==> src/rtl/seg7_scan_ctrl.sv <==
// Multiplexed 7-segment scan controller: double-buffered hex display with dead time
// between digits, leading-zero blanking, per-digit enable and per-digit blink.
module seg7_scan_ctrl #(
    parameter int NUM_DIGITS       = 8,
    parameter int REFRESH_DIV      = 50000,
    parameter int GHOST_CYCLES     = 16,
    parameter int BLINK_FRAMES     = 64,
    parameter int SEG_ACTIVE_LOW   = 1,
    parameter int DIGIT_ACTIVE_LOW = 1
) (
    input  logic                    clk,
    input  logic                    rstb,
    input  logic                    load,
    input  logic [4*NUM_DIGITS-1:0] value_in,
    input  logic [NUM_DIGITS-1:0]   dp_in,
    input  logic [NUM_DIGITS-1:0]   digit_en,
    input  logic [NUM_DIGITS-1:0]   blink_en,
    input  logic                    lz_blank,
    output logic [7:0]              seg,
    output logic [NUM_DIGITS-1:0]   digit,
    output logic                    frame_done
);

    localparam int SLOT_W  = (NUM_DIGITS > 1) ? $clog2(NUM_DIGITS) : 1;
    localparam int DIV_W   = (REFRESH_DIV > 1) ? $clog2(REFRESH_DIV) : 1;
    localparam int FRAME_W = (BLINK_FRAMES > 1) ? $clog2(BLINK_FRAMES) : 1;

    localparam logic [DIV_W-1:0]      DIV_LAST   = DIV_W'(REFRESH_DIV - 1);
    localparam logic [DIV_W-1:0]      GHOST_END  = DIV_W'(GHOST_CYCLES);
    localparam logic [SLOT_W-1:0]     SLOT_LAST  = SLOT_W'(NUM_DIGITS - 1);
    localparam logic [FRAME_W-1:0]    FRAME_LAST = FRAME_W'(BLINK_FRAMES - 1);
    localparam logic [7:0]            SEG_OFF    = (SEG_ACTIVE_LOW != 0) ? 8'hFF : 8'h00;
    localparam logic [NUM_DIGITS-1:0] DIGIT_OFF  = (DIGIT_ACTIVE_LOW != 0) ? {NUM_DIGITS{1'b1}}
                                                                            : {NUM_DIGITS{1'b0}};

    // Scan state
    logic [DIV_W-1:0]   div_cnt_reg;
    logic [SLOT_W-1:0]  slot_reg;
    logic [FRAME_W-1:0] frame_cnt_reg;
    logic               blink_phase_reg;
    logic               frame_done_reg;

    // Shadow (written by load) and active (shown) copies of the display data
    logic [4*NUM_DIGITS-1:0] shadow_value_reg;
    logic [NUM_DIGITS-1:0]   shadow_dp_reg;
    logic [NUM_DIGITS-1:0]   shadow_en_reg;
    logic [NUM_DIGITS-1:0]   shadow_blink_reg;
    logic [4*NUM_DIGITS-1:0] active_value_reg;
    logic [NUM_DIGITS-1:0]   active_dp_reg;
    logic [NUM_DIGITS-1:0]   active_en_reg;
    logic [NUM_DIGITS-1:0]   active_blink_reg;

    logic [7:0]            seg_reg;
    logic [NUM_DIGITS-1:0] digit_reg;
    logic [7:0]            seg_next;
    logic [NUM_DIGITS-1:0] digit_next;

    logic [3:0]            nibble [NUM_DIGITS];
    logic [NUM_DIGITS-1:0] zero_from;
    logic [NUM_DIGITS-1:0] lz_mask;
    logic [NUM_DIGITS-1:0] slot_sel;

    logic       frame_wrap;
    logic       ghost;
    logic       slot_blank;
    logic [3:0] cur_nibble;
    logic       cur_dp;
    logic       cur_lz;
    logic [7:0] seg_on;

    function automatic logic [6:0] hex_to_seg(input logic [3:0] v);
        logic [6:0] s;
        case (v)
            4'h0:    s = 7'h3F;
            4'h1:    s = 7'h06;
            4'h2:    s = 7'h5B;
            4'h3:    s = 7'h4F;
            4'h4:    s = 7'h66;
            4'h5:    s = 7'h6D;
            4'h6:    s = 7'h7D;
            4'h7:    s = 7'h07;
            4'h8:    s = 7'h7F;
            4'h9:    s = 7'h6F;
            4'hA:    s = 7'h77;
            4'hB:    s = 7'h7C;
            4'hC:    s = 7'h39;
            4'hD:    s = 7'h5E;
            4'hE:    s = 7'h79;
            default: s = 7'h71;
        endcase
        return s;
    endfunction

    assign frame_wrap = (div_cnt_reg == DIV_LAST) && (slot_reg == SLOT_LAST);

    always_ff @(posedge clk) begin
        if (!rstb) begin
            div_cnt_reg     <= '0;
            slot_reg        <= '0;
            frame_cnt_reg   <= '0;
            blink_phase_reg <= 1'b0;
            frame_done_reg  <= 1'b0;
        end else begin
            frame_done_reg <= frame_wrap;
            if (div_cnt_reg == DIV_LAST) begin
                div_cnt_reg <= '0;
                if (slot_reg == SLOT_LAST) begin
                    slot_reg <= '0;
                    if (frame_cnt_reg == FRAME_LAST) begin
                        frame_cnt_reg   <= '0;
                        blink_phase_reg <= ~blink_phase_reg;
                    end else begin
                        frame_cnt_reg <= frame_cnt_reg + FRAME_W'(1);
                    end
                end else begin
                    slot_reg <= slot_reg + SLOT_W'(1);
                end
            end else begin
                div_cnt_reg <= div_cnt_reg + DIV_W'(1);
            end
        end
    end

    always_ff @(posedge clk) begin
        if (!rstb) begin
            shadow_value_reg <= '0;
            shadow_dp_reg    <= '0;
            shadow_en_reg    <= '0;
            shadow_blink_reg <= '0;
        end else if (load) begin
            shadow_value_reg <= value_in;
            shadow_dp_reg    <= dp_in;
            shadow_en_reg    <= digit_en;
            shadow_blink_reg <= blink_en;
        end
    end

    // A load on the wrap edge lands in shadow only; active picks it up next frame.
    always_ff @(posedge clk) begin
        if (!rstb) begin
            active_value_reg <= '0;
            active_dp_reg    <= '0;
            active_en_reg    <= '0;
            active_blink_reg <= '0;
        end else if (frame_wrap) begin
            active_value_reg <= shadow_value_reg;
            active_dp_reg    <= shadow_dp_reg;
            active_en_reg    <= shadow_en_reg;
            active_blink_reg <= shadow_blink_reg;
        end
    end

    // zero_from[i]: nibbles i..NUM_DIGITS-1 of the shown value are all zero
    generate
        for (genvar gi = 0; gi < NUM_DIGITS; gi++) begin : g_digit
            assign nibble[gi]   = active_value_reg[4*gi +: 4];
            assign slot_sel[gi] = (slot_reg == SLOT_W'(gi));
            if (gi == NUM_DIGITS - 1) begin : g_top
                assign zero_from[gi] = (nibble[gi] == 4'h0);
            end else begin : g_lower
                assign zero_from[gi] = (nibble[gi] == 4'h0) && zero_from[gi+1];
            end
            if (gi == 0) begin : g_lsd
                assign lz_mask[gi] = 1'b0;
            end else begin : g_upper
                assign lz_mask[gi] = lz_blank && zero_from[gi];
            end
        end
    endgenerate

    always_comb begin
        ghost      = (div_cnt_reg < GHOST_END);
        cur_nibble = nibble[slot_reg];
        cur_dp     = active_dp_reg[slot_reg];
        cur_lz     = lz_mask[slot_reg];
        slot_blank = !active_en_reg[slot_reg] || (active_blink_reg[slot_reg] && blink_phase_reg);

        seg_on = {cur_dp, hex_to_seg(cur_nibble)};
        if (slot_blank) begin
            seg_on = 8'h00;
        end else if (cur_lz) begin
            seg_on = {cur_dp, 7'h00};
        end

        if (ghost) begin
            seg_next   = SEG_OFF;
            digit_next = DIGIT_OFF;
        end else begin
            seg_next   = (SEG_ACTIVE_LOW != 0) ? ~seg_on : seg_on;
            digit_next = (DIGIT_ACTIVE_LOW != 0) ? ~slot_sel : slot_sel;
        end
    end

    always_ff @(posedge clk) begin
        if (!rstb) begin
            seg_reg   <= SEG_OFF;
            digit_reg <= DIGIT_OFF;
        end else begin
            seg_reg   <= seg_next;
            digit_reg <= digit_next;
        end
    end

    assign seg        = seg_reg;
    assign digit      = digit_reg;
    assign frame_done = frame_done_reg;

endmodule

==> config.mk <==
export PLATFORM = ihp-sg13g2
export DESIGN_NAME = seg7_scan_ctrl
export DESIGN_NICKNAME = d
export VERILOG_FILES = /design/src/rtl/seg7_scan_ctrl.sv
export SDC_FILE = /design/constraint.sdc
export NUM_CORES = 1
export LEC_CHECK = 0
export ABC_AREA = 0
export BUFFER_PORTS_ARGS = -buffer_cell sg13g2_buf_2
export CORE_AREA = 20 20 195 198
export CTS_BUF_LIST = sg13g2_buf_8
export CTS_CLUSTER_DIAMETER = 150
export DETAILED_ROUTE_END_ITERATION = 10
export DIE_AREA = 0 0 215 218
export PLACE_DENSITY = 0.73
export SYNTH_ARGS = -nofsm -noshare
export SYNTH_HDL_FRONTEND = slang
export SYNTH_SLANG_ARGS = --single-unit
==> constraint.sdc <==
create_clock -name clk -period 4.6 [get_ports clk]
set_clock_uncertainty 0.2 [all_clocks]
set_input_delay 0 -clock clk [delete_from_list [all_inputs] [get_ports clk]]
set_output_delay 0 -clock clk [all_outputs]
set_load 0.02 [all_outputs]
==> ihp-sg13g2_excerpts/config.mk <==
# Excerpt of ihp-sg13g2/config.mk
# The design's config.mk overrides what is set with ?=.
export DONT_USE_CELLS += \
sg13g2_lgcp_1 \
sg13g2_sighold \
sg13g2_slgcp_1 \
sg13g2_dfrbp_2
export IO_PLACER_V ?= Metal2
export IO_PLACER_H ?= Metal3
export MIN_ROUTING_LAYER    ?= Metal2
export MAX_ROUTING_LAYER    ?= Metal5
==> ihp-sg13g2_excerpts/tech.lef <==
# Excerpt of ihp-sg13g2/lef/sg13g2_tech.lef
LAYER Metal2
  TYPE ROUTING ;
  DIRECTION VERTICAL ;
  PITCH 0.48 ;
  WIDTH 0.20 ;
END Metal2
LAYER Metal3
  TYPE ROUTING ;
  DIRECTION HORIZONTAL ;
  PITCH 0.42 ;
  WIDTH 0.20 ;
END Metal3
LAYER Metal4
  TYPE ROUTING ;
  DIRECTION VERTICAL ;
  PITCH 0.48 ;
  WIDTH 0.20 ;
END Metal4
LAYER Metal5
  TYPE ROUTING ;
  DIRECTION HORIZONTAL ;
  PITCH 0.42 ;
  WIDTH 0.20 ;
END Metal5
# Excerpt of ihp-sg13g2/lef/sg13g2_stdcell.lef
SITE CoreSite
  CLASS CORE ;
  SIZE 0.48 BY 3.78 ;
END CoreSite
==> ihp-sg13g2_excerpts/setRC.tcl <==
# Excerpt of ihp-sg13g2/setRC.tcl
# Resistance in kohm and capacitance in pF, per um of wire. Final timing uses extracted values instead.
set_layer_rc -layer Metal2 -resistance 2.53519E-03 -capacitance 1.69121E-04
set_layer_rc -layer Metal3 -resistance 1.54329E-03 -capacitance 1.82832E-04
set_layer_rc -layer Metal4 -resistance 6.31424E-04 -capacitance 1.66454E-04
set_layer_rc -layer Metal5 -resistance 6.84051E-04 -capacitance 8.57431E-05
set_wire_rc -signal -resistance 2.07259E-03 -capacitance 1.73072E-04
set_wire_rc -clock -resistance 2.48603E-03 -capacitance 1.44812E-04
==> ihp-sg13g2_excerpts/cells.lib <==
/* Parts of the Liberty data used for synthesis and timing (excerpt, values as in the source). It
   holds, for a selection of cell families, the type with the most total area after synthesis of run
   1. It also covers part of the worst setup path after synthesis of run 1. Delay tables are given
   for some arcs of that path. Of an arc's conditions, only those that set its delay on the path are
   kept. Other cells, attributes and tables are omitted. */
/* ihp-sg13g2/lib/sg13g2_stdcell_typ_1p20V_25C.lib */
library (sg13g2_stdcell_typ_1p20V_25C) {
  delay_model : table_lookup;
  capacitive_load_unit (1,pf);
  leakage_power_unit : "1pW";
  time_unit : "1ns";
  voltage_unit : "1V";
  nom_temperature : 25;
  nom_voltage : 1.2;
  operating_conditions (sg13g2_stdcell_typ_1p20V_25C) {
    process : 1;
    temperature : 25;
    voltage : 1.2;
  }
  lu_table_template (TIMING_DELAY_7x7ds1) {
    variable_1 : input_net_transition;
    variable_2 : total_output_net_capacitance;
  }
  cell (sg13g2_a21oi_1) {
    area : 9.072;
    cell_leakage_power : 114.477;
    pin (Y) {
      direction : "output";
      function : "!((A1*A2)+B1)";
    }
    pin (A1) {
      direction : "input";
      capacitance : 0.00301392;
    }
    pin (A2) {
      direction : "input";
      capacitance : 0.00304949;
    }
    pin (B1) {
      direction : "input";
      capacitance : 0.00287829;
    }
  }
  cell (sg13g2_buf_16) {
    area : 45.36;
    pin (X) {
      direction : "output";
      function : "A";
      timing () {
        related_pin : "A";
        timing_sense : positive_unate;
        timing_type : combinational;
        cell_rise (TIMING_DELAY_7x7ds1) {
          index_1 ("0.0186, 0.0966, 0.174, 0.3294, 0.6408, 1.263, 2.5074");
          index_2 ("0.001, 0.3744, 0.624, 1.0368, 1.728, 2.88, 4.8");
          values ( \
            "0.0559696, 0.129942, 0.174003, 0.246122, 0.366899, 0.567565, 0.901839", \
            "0.09361, 0.168776, 0.212744, 0.284899, 0.405533, 0.606663, 0.940961", \
            "0.118026, 0.195208, 0.238981, 0.311206, 0.431669, 0.632459, 0.966917", \
            "0.153532, 0.234971, 0.278392, 0.350112, 0.470125, 0.670778, 1.00496", \
            "0.20233, 0.294003, 0.336776, 0.408536, 0.527923, 0.72739, 1.06152", \
            "0.267844, 0.375442, 0.419163, 0.490642, 0.60992, 0.808407, 1.14129", \
            "0.357741, 0.487835, 0.534002, 0.609052, 0.728364, 0.926306, 1.25873" \
          );
        }
      }
    }
    pin (A) {
      direction : "input";
      capacitance : 0.0170499;
    }
  }
  cell (sg13g2_dfrbpq_1) {
    area : 48.9888;
    cell_leakage_power : 510.516;
    pin (Q) {
      direction : "output";
      function : "IQ";
      timing () {
        related_pin : "CLK";
        timing_sense : non_unate;
        timing_type : rising_edge;
        cell_rise (TIMING_DELAY_7x7ds1) {
          index_1 ("0.0186, 0.0966, 0.174, 0.3294, 0.6408, 1.263, 2.5074");
          index_2 ("0.001, 0.0234, 0.039, 0.0648, 0.108, 0.18, 0.3");
          values ( \
            "0.156312, 0.221556, 0.264872, 0.336742, 0.456284, 0.655461, 0.98727", \
            "0.193883, 0.259702, 0.303134, 0.374646, 0.494267, 0.693571, 1.02603", \
            "0.219552, 0.28525, 0.328671, 0.400172, 0.519756, 0.718981, 1.05283", \
            "0.258003, 0.323679, 0.367198, 0.438686, 0.558207, 0.75734, 1.0894", \
            "0.313349, 0.378983, 0.422406, 0.494019, 0.613563, 0.812697, 1.14462", \
            "0.389671, 0.455303, 0.498808, 0.570266, 0.689911, 0.889149, 1.22102", \
            "0.492522, 0.55849, 0.601935, 0.673454, 0.793027, 0.992345, 1.32417" \
          );
        }
      }
    }
    pin (CLK) {
      direction : "input";
      capacitance : 0.00276968;
    }
    pin (D) {
      direction : "input";
      capacitance : 0.00141962;
    }
    pin (RESET_B) {
      direction : "input";
      capacitance : 0.00508666;
    }
    ff (IQ,IQN) {
      clear : "RESET_B'";
      clocked_on : "CLK";
      next_state : "D";
    }
  }
  cell (sg13g2_nand2b_1) {
    area : 9.072;
    cell_leakage_power : 128.618;
    pin (Y) {
      direction : "output";
      function : "!(!A_N*B)";
    }
    pin (A_N) {
      direction : "input";
      capacitance : 0.00224218;
    }
    pin (B) {
      direction : "input";
      capacitance : 0.00302537;
    }
  }
  cell (sg13g2_xor2_1) {
    area : 14.5152;
    pin (X) {
      direction : "output";
      function : "(A^B)";
      timing () {
        related_pin : "B";
        timing_sense : positive_unate;
        timing_type : combinational;
        when : "!A";
        cell_fall (TIMING_DELAY_7x7ds1) {
          index_1 ("0.0186, 0.0966, 0.174, 0.3294, 0.6408, 1.263, 2.5074");
          index_2 ("0.001, 0.0234, 0.039, 0.0648, 0.108, 0.18, 0.3");
          values ( \
            "0.0809645, 0.141876, 0.177067, 0.234528, 0.330408, 0.490294, 0.756544", \
            "0.112178, 0.174534, 0.210026, 0.267472, 0.363279, 0.522967, 0.78912", \
            "0.133433, 0.197358, 0.233275, 0.290774, 0.386687, 0.546587, 0.812502", \
            "0.163567, 0.230612, 0.266597, 0.324382, 0.420676, 0.5805, 0.846538", \
            "0.203263, 0.277128, 0.313833, 0.37142, 0.467291, 0.6271, 0.893498", \
            "0.253888, 0.337879, 0.376417, 0.43392, 0.530161, 0.689753, 0.955462", \
            "0.313236, 0.417072, 0.460775, 0.52154, 0.618794, 0.779204, 1.04564" \
          );
        }
      }
    }
    pin (A) {
      direction : "input";
      capacitance : 0.00574527;
    }
    pin (B) {
      direction : "input";
      capacitance : 0.00513561;
    }
  }
}
# Yosys cells after proc, flatten, opt, wreduce, memory -nomap -nowiden
# Memory sizes are Yosys's and may differ from the RTL's.
# Cells that the tools add are included.
# W data, S select, Z words.
# totals
latch_bits,0
word_cells,80
out_inout_bits,17
ram_bits,0
reg_bits,155
n_memories,1
romBits,112
# classes
eq_ne,9
bitwise,5
div_mod_pow,0
mux,15
addsub,3
shifts,0
n_mul,0
magnitude_cmp,3
reduce_logical,29
# mem_list
name,depth,width,read_ports,rd_ports_with_merged_regs,wr,line,rtl
(no name shown),16,7,1,0,0,73,case (v)
# ops
cell,n
$logic_not A4 Y1,7
$add A16 B1 Y16 const B,1
$eq A16 B16 Y1 const B,1
$lt A16 B5 Y1 const B,1
$not A8 Y8,2
$logic_and A1 B1 Y1,15
$bmux W1 S3,4
$bmux W4 S3,1
$eq A3 B3 Y1 const B,4
$mux W4,2
$mux W8,1
$mux W7,1
$add A6 B1 Y6 const B,1
$eq A3 B2 Y1 const B,2
$eq A6 B6 Y1 const B,1
$mux W6,1
$ge A4 B4 Y1 const B,1
$lt A3 B4 Y1 const B,1
$mux W1,4
$not A3 Y4,1
$reduce_or A2 Y1,2
$add A3 B1 Y3 const B,1
$eq A3 B1 Y1 const B,1
$logic_not A3 Y1,1
6 further kinds,7

# Depth between registers and ports, before layout
# Gate-level depths: netlist of run 1.
# depth
depth_word,13
mapped_depth,9
depth_no_buf,6

# Worst setup path after synthesis of run 1
# OpenSTA, ideal clock, no wires.
# synth_path
path_kind,flip-flop to flip-flop
from,register div_cnt_reg[8]
to,register frame_cnt_reg[3]
setup_ns,0.120
stages_incl_launch_ff,9
path_buffers,2
t_required_ns,4.280
arrival_ns,1.136
slack_ns,3.144
path_cell_list,dfrbpq_1 -> and2_2 -> nand4_1 -> nor4_2 -> buf_4 -> buf_16 -> nand3_1 -> xor2_1 -> nor2_2
# synth_via
elab_chain_cells,2
# synth_lines
element,line,rtl
start: declaration,37,logic [DIV_W-1:0] div_cnt_reg;
start signal: assignment,119,div_cnt_reg <= div_cnt_reg + DIV_W'(1);
$eq A16 B16 Y1,105,if (div_cnt_reg == DIV_LAST) begin
$reduce_and A2 Y1 (no line),-,
end signal: assignment,113,frame_cnt_reg <= frame_cnt_reg + FRAME_W'(1);
end: declaration,39,logic [FRAME_W-1:0] frame_cnt_reg;
# Every way passes these cells.
# A chain may end at the register's enable or synchronous reset.

# Worst setup path after layout of run 1
# layout_path
from,register div_cnt_reg[8]
to,register active_blink_reg[0]
# layout_via
elab_chain_cells,2
# layout_lines
element,line,rtl
$eq A16 B16 Y1,94,assign frame_wrap = (div_cnt_reg == DIV_LAST) && (slot_reg == SLOT_LAST);
$logic_and A1 B1 Y1,94,
end signal: assignment,149,active_blink_reg <= shadow_blink_reg;
end: declaration,51,logic [NUM_DIGITS-1:0] active_blink_reg;
# Every way passes these cells.

# The excerpt's cells in the synthesized netlist of run 1
# synth_cell_usage
cell_type,n,area_um2
dfrbpq_1,155,7593.3
a21oi_1,120,1088.6
nand2b_1,118,1070.5
xor2_1,14,203.2
buf_16,2,90.7
other types (31),338,3476.3
total,747,13522.6

# Cell delays on the worst setup path before layout of run 1
# OpenSTA, ideal clock, no wires.
# synth_launch
path_kind,flip-flop to flip-flop
launch_clk_at_ns,0.0000
# synth_path_arcs
cell_type,pins,edges,input_transition_ns,output_load_pF,arc_delay_ns
dfrbpq_1,CLK to Q,rise to rise,0.0000,0.0141,0.1855
and2_2,A to X,rise to rise,0.0675,0.0082,0.1172
nand4_1,D to Y,rise to fall,0.0372,0.0145,0.1970
nor4_2,B to Y,fall to rise,0.1956,0.0039,0.1691
buf_4,A to X,rise to rise,0.1071,0.0333,0.1435
buf_16,A to X,rise to rise,0.0527,0.0566,0.0835
nand3_1,B to Y,rise to fall,0.0294,0.0050,0.0816
xor2_1,B to X,fall to fall,0.0720,0.0055,0.1146
nor2_2,B to Y,fall to rise,0.0610,0.0014,0.0436
# synth_capture
arrival_ns,1.1356
t_required_ns,4.2797
slack_ns,3.1441

==> key figures, run 1 <==
Clock tree
  • Num CTS Buffers: 49
  • Clk buf depth: 3
  • Post-CTS Setup Bufs: 0
  • Clk sinks: 155
  • Clock transition at path regs: about 0.030 ns
  • Cts repair resizes: 0
  • H-tree Lvls: 5
  • CTS tree: built
  • CTS root buffer: buf_8
  • Hold_buf cts: 89
  • Clock Latency Late Sink: 0.30 ns

STA
  • Slew Viols, Final: 0
  • RSZ-0062 raised after global routing: false
  • Final setup TNS: 0 ns
  • Setup violations, final: 0
  • Fmax: 450 MHz
  • Final hold vios: 0
  • Max-fanout violation count: 1
  • Worst-Margin Slew: 0.413 ns
  • Slew HR: a little over four fifths
  • Period utilization: 48.3%
  • Final min period: 2.22 ns

Finish
  • P&R area growth vs syn: 31.3%
  • Number of diodes: 0
  • Nets: between 1,000 and 1,500
  • Fin area: about 0.018 sq mm
  • Fill cells: 1,582
  • Non-filler cells, final: around 1,100
  • Layout cell share with drive strength beyond 1: a little under an eighth

Drt
  • # DRC: 0
  • Wire length per cell: 22.0 um
  • Vias/cell: 5.25
  • Vias: 5,938
  • Final wirelength: 24,900 um
  • Antenna-violating nets left: 0
  • Initial DRC Count: a little over 300
  • First-pass iteration count of the detailed router: 4

Placement
  • Port bufs: 76
  • Routability Congestion: 0.507
  • DP HPWL: 17,300 um
  • Dpl cell area: 0.0151 sq mm
  • Placed Instances: about 1,000

Floorplanning
  • Core area: 0.0304 sq mm
  • Die extent in x: roughly 220 um
  • Die height: 218 um
  • Num tapcells: 0
  • Num rows: 46
  • I/O pins: 77
  • Die area: roughly 0.047 sq mm
  • Starting Density: 44.5%

Worst setup path
  • Crit end category: flop
  • Worst Reg-to-Reg Cells: 10
  • CP max stage cell: nor4_2
  • Startpoint Class: flop
  • Worst Path Class, Setup: flop to flop
  • Slowest stage delay, CP: ~0.28 ns
  • Worst Path Arrival: 2.19 ns
  • Required time worst endpoint: ~4.6 ns
  • Most used cell, CP: buf_1
  • Worst-path maximum fanout: 8
  • CP cell instances: and2_2, nand4_1, nor4_2, buf_1, buf_1, buf_1, buf_1, buf_1, nand2_1, a21oi_1

Synthesis
  • Post-synth top area cell: dfrbpq_1
  • Top cells by area, synth: dfrbpq_1 56%, a21oi_1 8.1%, nand2b_1 7.9%
  • Most frequent cell after synthesis: dfrbpq_1
  • Yosys warnings: 1
  • Mapped Area: 0.0135 sq mm
  • Synth Register Bits: 155
  • Synth top area share: 56.2%
  • Register area share after synthesis: 56.2%
  • Primary FF master, synth: dfrbpq_1
  • Syn Inst Count: approximately 750
  • Synth cell types: 36
  • Commonest cells in the netlist: 155 x dfrbpq_1, 131 x nand2_1, 120 x a21oi_1
  • Avg Inst Size Synth: 18.1 sq um

Flow run
  • Max-cap violations: 0

GRT
  • GRT Util Overall: approximately 7%
  • Grt ovf: 0
  • Vias in the first global route: 6,240
  • Largest net degree at the start of global routing: 17
  • First-pass GRT wire length: 39,300 um
  • Antenna violations before repair: 0

Power
  • Leakage: 900 nW
  • Worst IR Drop VDD: ~6000 uV
  • Power Density: 179 mW/mm^2

Worst hold path
  • Hold path depth: 4
  • Hold Crit Class: input port to flop

Outcome
  • Failing checks: fanout limit
  • Status: finished with violations
final cells by class:
class                   instances  area [sq um]  share of cell area, %
multi-input cells             526          5180                   29.2
repair buffers                231          2620                   14.8
tie cells                     155          1120                   6.33
inverters                      10          56.2                  0.317
clock inverters                 5          27.2                  0.153
clock buffers                  49          1160                   6.51
flip-flops and latches        155          7590                   42.8
worst paths after layout:
| path | startpoint | end | slack, ns |
|---|---|---|---|
| min reg2reg | shadow_dp_reg[1] | active_dp_reg[1] | 0.09 |
| max | div_cnt_reg[8] | active_blink_reg[0] | 2.38 |
| max reg2reg | div_cnt_reg[8] | active_blink_reg[0] | 2.38 |
| min | value_in[13] | shadow_value_reg[13] | 0.05 |
layer usage:
layer,global-route usage [%],wire length [um]
Metal2,19.1,14600
Metal3,10.3,9730
Metal4,0.102,480
Metal5,0,0
worst max-delay path: cells and delay by family, from the launching register on:
kind | cells | cell delay [ns]
AOI/OAI and AO/OA | 1 | 0.08
buffers and inverters | 5 | 0.91
and+or+nand+nor | 4 | 0.71
DFF | 1 | 0.21
per-stage QoR:
step / utilization (%) / setup slack (ns) / power, mW / hold slack (ns)
finish: 58.5 / 2.38 / 3.17 / 0.0494
global route: 58.5 / 2.18 / 3.26 / 0.0247
CTS: 58.5 / 2.37 / 3.19 / 0.0313
detailed placement: 49.8 / 2.39 / 1.94 / -0.0220
global placement: 49.8 / 2.43 / 1.94 / -0.0244
floorplan: - / 3.14 / 1.91 / -0.113
kinds of logic after synthesis:
family	Yosys count	synth area share (%)
buf+inv	65	5.49
mux	22	4.72
simple gates	344	21.7
xor+xnor	25	2.68
flops	155	56.2
compound gates	135	9.15
other cells	1	0.0537
cells in the final DEF (no fill, tap or decap), types with 12 or more instances in the layout:
cell	instances
dfrbpq_1	155
tiehi	155
nand2_1	131
a21oi_1	120
nand2b_1	118
dlygate4sd3_1	89
buf_2	76
buf_1	66
buf_8	49
nor2_1	33
inv_1	14
xor2_1	14
nand3_1	12
mux4_1	12
power by group:
part	switching, mW	internal (mW)	total (mW)
sequential	0.0110	1.84	1.85
clock	0.410	0.782	1.19
combinational	0.0574	0.0749	0.132
(Power assumes the default switching activity.)
==> inputs of run 2 (changes only) <==
==> config.mk (replaced) <==
export PLATFORM = ihp-sg13g2
export DESIGN_NAME = seg7_scan_ctrl
export DESIGN_NICKNAME = d
export VERILOG_FILES = /design/src/rtl/seg7_scan_ctrl.sv
export SDC_FILE = /design/constraint.sdc
export NUM_CORES = 1
export LEC_CHECK = 0
export ABC_AREA = 1
export BUFFER_PORTS_ARGS = -buffer_cell sg13g2_buf_2
export CORE_AREA = 20 20 190 193
export CTS_BUF_LIST = sg13g2_buf_8
export CTS_CLUSTER_DIAMETER = 150
export DETAILED_ROUTE_END_ITERATION = 10
export DIE_AREA = 0 0 210 213
export PLACE_DENSITY = 0.76
export SYNTH_ARGS = -nofsm -noshare
export SYNTH_HDL_FRONTEND = slang
export SYNTH_SLANG_ARGS = --single-unit
==> constraint.sdc (replaced) <==
create_clock -name clk -period 1.9 [get_ports clk]
set_clock_uncertainty 0.2 [all_clocks]
set_input_delay 0 -clock clk [delete_from_list [all_inputs] [get_ports clk]]
set_output_delay 0 -clock clk [all_outputs]
set_load 0.02 [all_outputs]
==> run 2 against run 1 <==
Net effect: synthesized area fell by 6.0%; the run still ends with fanout limit unresolved; clock-buffer cell count did not move; via count rose by 3.9%; clock power rose by 140%; non-clock buffer count rose by 15; sequential share of layout area rose by 0.61 points; die area fell by 4.6%; worst setup slack got worse by 2.2 ns; utilization rose by 2.3 points; maximum frequency rose by 26%.
==> key figures, run 2 <==
Outcome
  • Status: finished with violations
  • Failing checks: fanout limit

Power
  • Worst IR Drop VDD: 5560 uV
  • Switching share of power: about 15%
  • Sequential power share: 58.2%
  • Leakage: approximately 840 nW
  • Logic pwr share: around 4.6%
  • Power Density: ~440 mW/mm^2
  • Clock power frac: a little under two fifths
  • Int Pwr: 6.55 mW
  • Switching Power: 1.16 mW

GRT
  • Largest net degree at the start of global routing: 17
  • Antenna violations before repair: 0
  • GRT Util Overall: 7.49%
  • Grt ovf: 0
  • Vias in the first global route: ~6,400
  • First-pass GRT wire length: 39,300 um

STA
  • Fmax: 567 MHz
  • Final hold vios: 0
  • Worst-Margin Slew: 0.244 ns
  • Final min period: 1.76 ns
  • Setup violations, final: 0
  • Slew HR: 90.3%
  • Period utilization: 92.8%
  • Setup ws final: 0.137 ns
  • Max-fanout violation count: 1
  • Slew Viols, Final: 0
  • RSZ-0062 raised after global routing: true

Floorplanning
  • Die extent in x: 210 um
  • Die area: 0.0447 sq mm
  • Starting Density: 44.1%
  • Num rows: 45
  • Die height: 213 um
  • Num tapcells: 0
  • I/O pins: slightly below 80
  • Core area: approximately 0.029 sq mm

Synthesis
  • Avg Inst Size Synth: 16.2 sq um
  • Most frequent cell after synthesis: dfrbpq_1
  • Primary FF master, synth: dfrbpq_1
  • Synth Register Bits: 155
  • Syn Inst Count: 786
  • Yosys warnings: 1
  • Synth cell types: 31
  • Synth top area share: between 50% and 60%
  • Mapped Area: 0.0127 sq mm
  • Top cells by area, synth: dfrbpq_1 60%, o21ai_1 8.9%, nand2_1 6.1%
  • Commonest cells in the netlist: 155 x dfrbpq_1, 137 x inv_1, 125 x o21ai_1
  • Post-synth top area cell: dfrbpq_1
  • Register area share after synthesis: between 50% and 60%

Worst setup path
  • Worst Path Arrival: 1.75 ns
  • Worst Path Class, Setup: flop to flop
  • Worst-path maximum fanout: 7
  • Startpoint Class: flop
  • Worst Reg-to-Reg Cells: 12
  • CP Launch Point: div_cnt_reg[14]
  • Reg2reg end: active_blink_reg[7]
  • Reg2reg start: div_cnt_reg[14]
  • R2R Setup Slk: 0.14 ns
  • Crit end category: flop
  • Required time worst endpoint: around 1.9 ns

Drt
  • First-pass iteration count of the detailed router: 4
  • Vias: slightly above 6,000
  • Final wirelength: between 20,000 and 25,000 um
  • Antenna-violating nets left: 0
  • Vias/cell: 5.16
  • Wire length per cell: 20.8 um
  • # DRC: 0
  • Initial DRC Count: 269

Finish
  • P&R area growth vs syn: 37.7%
  • Layout cell share with drive strength beyond 1: a little over an eighth
  • Number of diodes: 0
  • Most frequent cells in the layout: 155 x dfrbpq_1, 155 x tiehi, 141 x inv_1
  • Post-layout util: 60.7%
  • Nets: 1,254

Worst hold path
  • Hold EP: shadow_value_reg[23]
  • Hold path depth: 4
  • Hold path start: load
  • Hold Crit Class: input port to flop

Clock tree
  • Clk sinks: 155
  • Num CTS Buffers: 49
  • Clock Latency Late Sink: 0.31 ns
  • H-tree Lvls: 5
  • CTS root buffer: buf_8
  • Clock transition at path regs: 0.03 ns
  • CTS tree: built
  • Clk buf depth: 3

Placement
  • Routability Congestion: between 0.5 and 0.6
  • DP HPWL: 17,100 um
  • Port bufs: 76
  • Pre-CTS setup slack: 0.139 ns

Flow run
  • Max-cap violations: 0
[run 2: timing repair]
| action | CTS | global route |
|---|---|---|
| setup buffers | 0 | 9 |
| hold buffers | 96 | 0 |
| hold endpoints to repair | 90 | 0 |
| setup endpoints to repair | 0 | 50 |
| gates resized for setup | 0 | 6 |
[run 2: cell type report]
class / count / area (sq um)
fillers: 1430 / 11300
clock inverters: 5 / 27.2
clock buffers: 49 / 1160
tie cells: 155 / 1120
flip-flops and latches: 155 / 7590
repair buffers: 246 / 2890
inverters: 139 / 762
multi-input cells: 448 / 3960
[run 2: metal layers]
layer	vias up	wire, um	GRT usage (%)
Metal3	173	9960	10.8
Metal5	-	8	0
Metal2	2656	14000	19.9
Metal1	3338	-	-
Metal4	4	973	0.332
[run 2: worst max-delay path, stage by stage, from the launching register on]
cell      delay [ns]
dfrbpq_1        0.22
nand4_1         0.13
nor3_1          0.10
nand3_1         0.14
buf_1           0.10
nor2_1          0.09
inv_1           0.06
nor2_2          0.09
nand2_2         0.08
nand2_2         0.10
buf_1           0.12
buf_1           0.13
o21ai_1         0.08
[run 2: how the worst max path moves through the flow]
| stage | end | slack, ns | cells past startpoint |
|---|---|---|---|
| global placement | seg[0] | 0.20 | 8 |
| detailed placement | seg[0] | 0.14 | 8 |
| finish | active_blink_reg[7] | 0.14 | 12 |
| floorplan | div_cnt_reg[15] | 0.44 | 9 |
| CTS | seg[3] | 0.11 | 8 |
| global route | active_value_reg[21] | -0.04 | 11 |
[run 2: power groups by stage]
| stage | clock [mW] | combinational [mW] | sequential [mW] |
|---|---|---|---|
| floorplan | 0 | 0.129 | 4.51 |
| global placement | 0 | 0.200 | 4.52 |
| detailed placement | 0 | 0.204 | 4.53 |
| CTS | 2.89 | 0.335 | 4.49 |
| global route | 3.03 | 0.390 | 4.50 |
| finish | 2.86 | 0.355 | 4.49 |
[run 2: kinds of logic after synthesis]
| family | Yosys count | share of synthesized area [%] |
|---|---|---|
| buffers and inverters | 182 | 9.13 |
| AND/OR/NAND/NOR | 225 | 14.7 |
| flip-flops | 155 | 59.7 |
| other | 1 | 0.0571 |
| AO/OA/AOI/OAI | 222 | 16.3 |
| XOR/XNOR | 1 | 0.114 |
[run 2: per-stage QoR]
| stage | area (sq um) | hold WS [ns] | instances | TNS, ns | total power [mW] |
|---|---|---|---|---|---|
| 5_1_grt | 17500 | 0.0347 | 1197 | -0.153 | 7.92 |
| 4_1_cts | 17400 | 0.00502 | 1188 | 0 | 7.72 |
| 3_5_place_dp | 14700 | -0.0313 | 1038 | 0 | 4.73 |
| 6_report | 17500 | 0.00890 | 1197 | 0 | 7.71 |
| 3_3_place_gp | 14700 | -0.0313 | 1038 | 0 | 4.72 |
| 2_1_floorplan | 13800 | -0.101 | 940 | 0 | 4.64 |
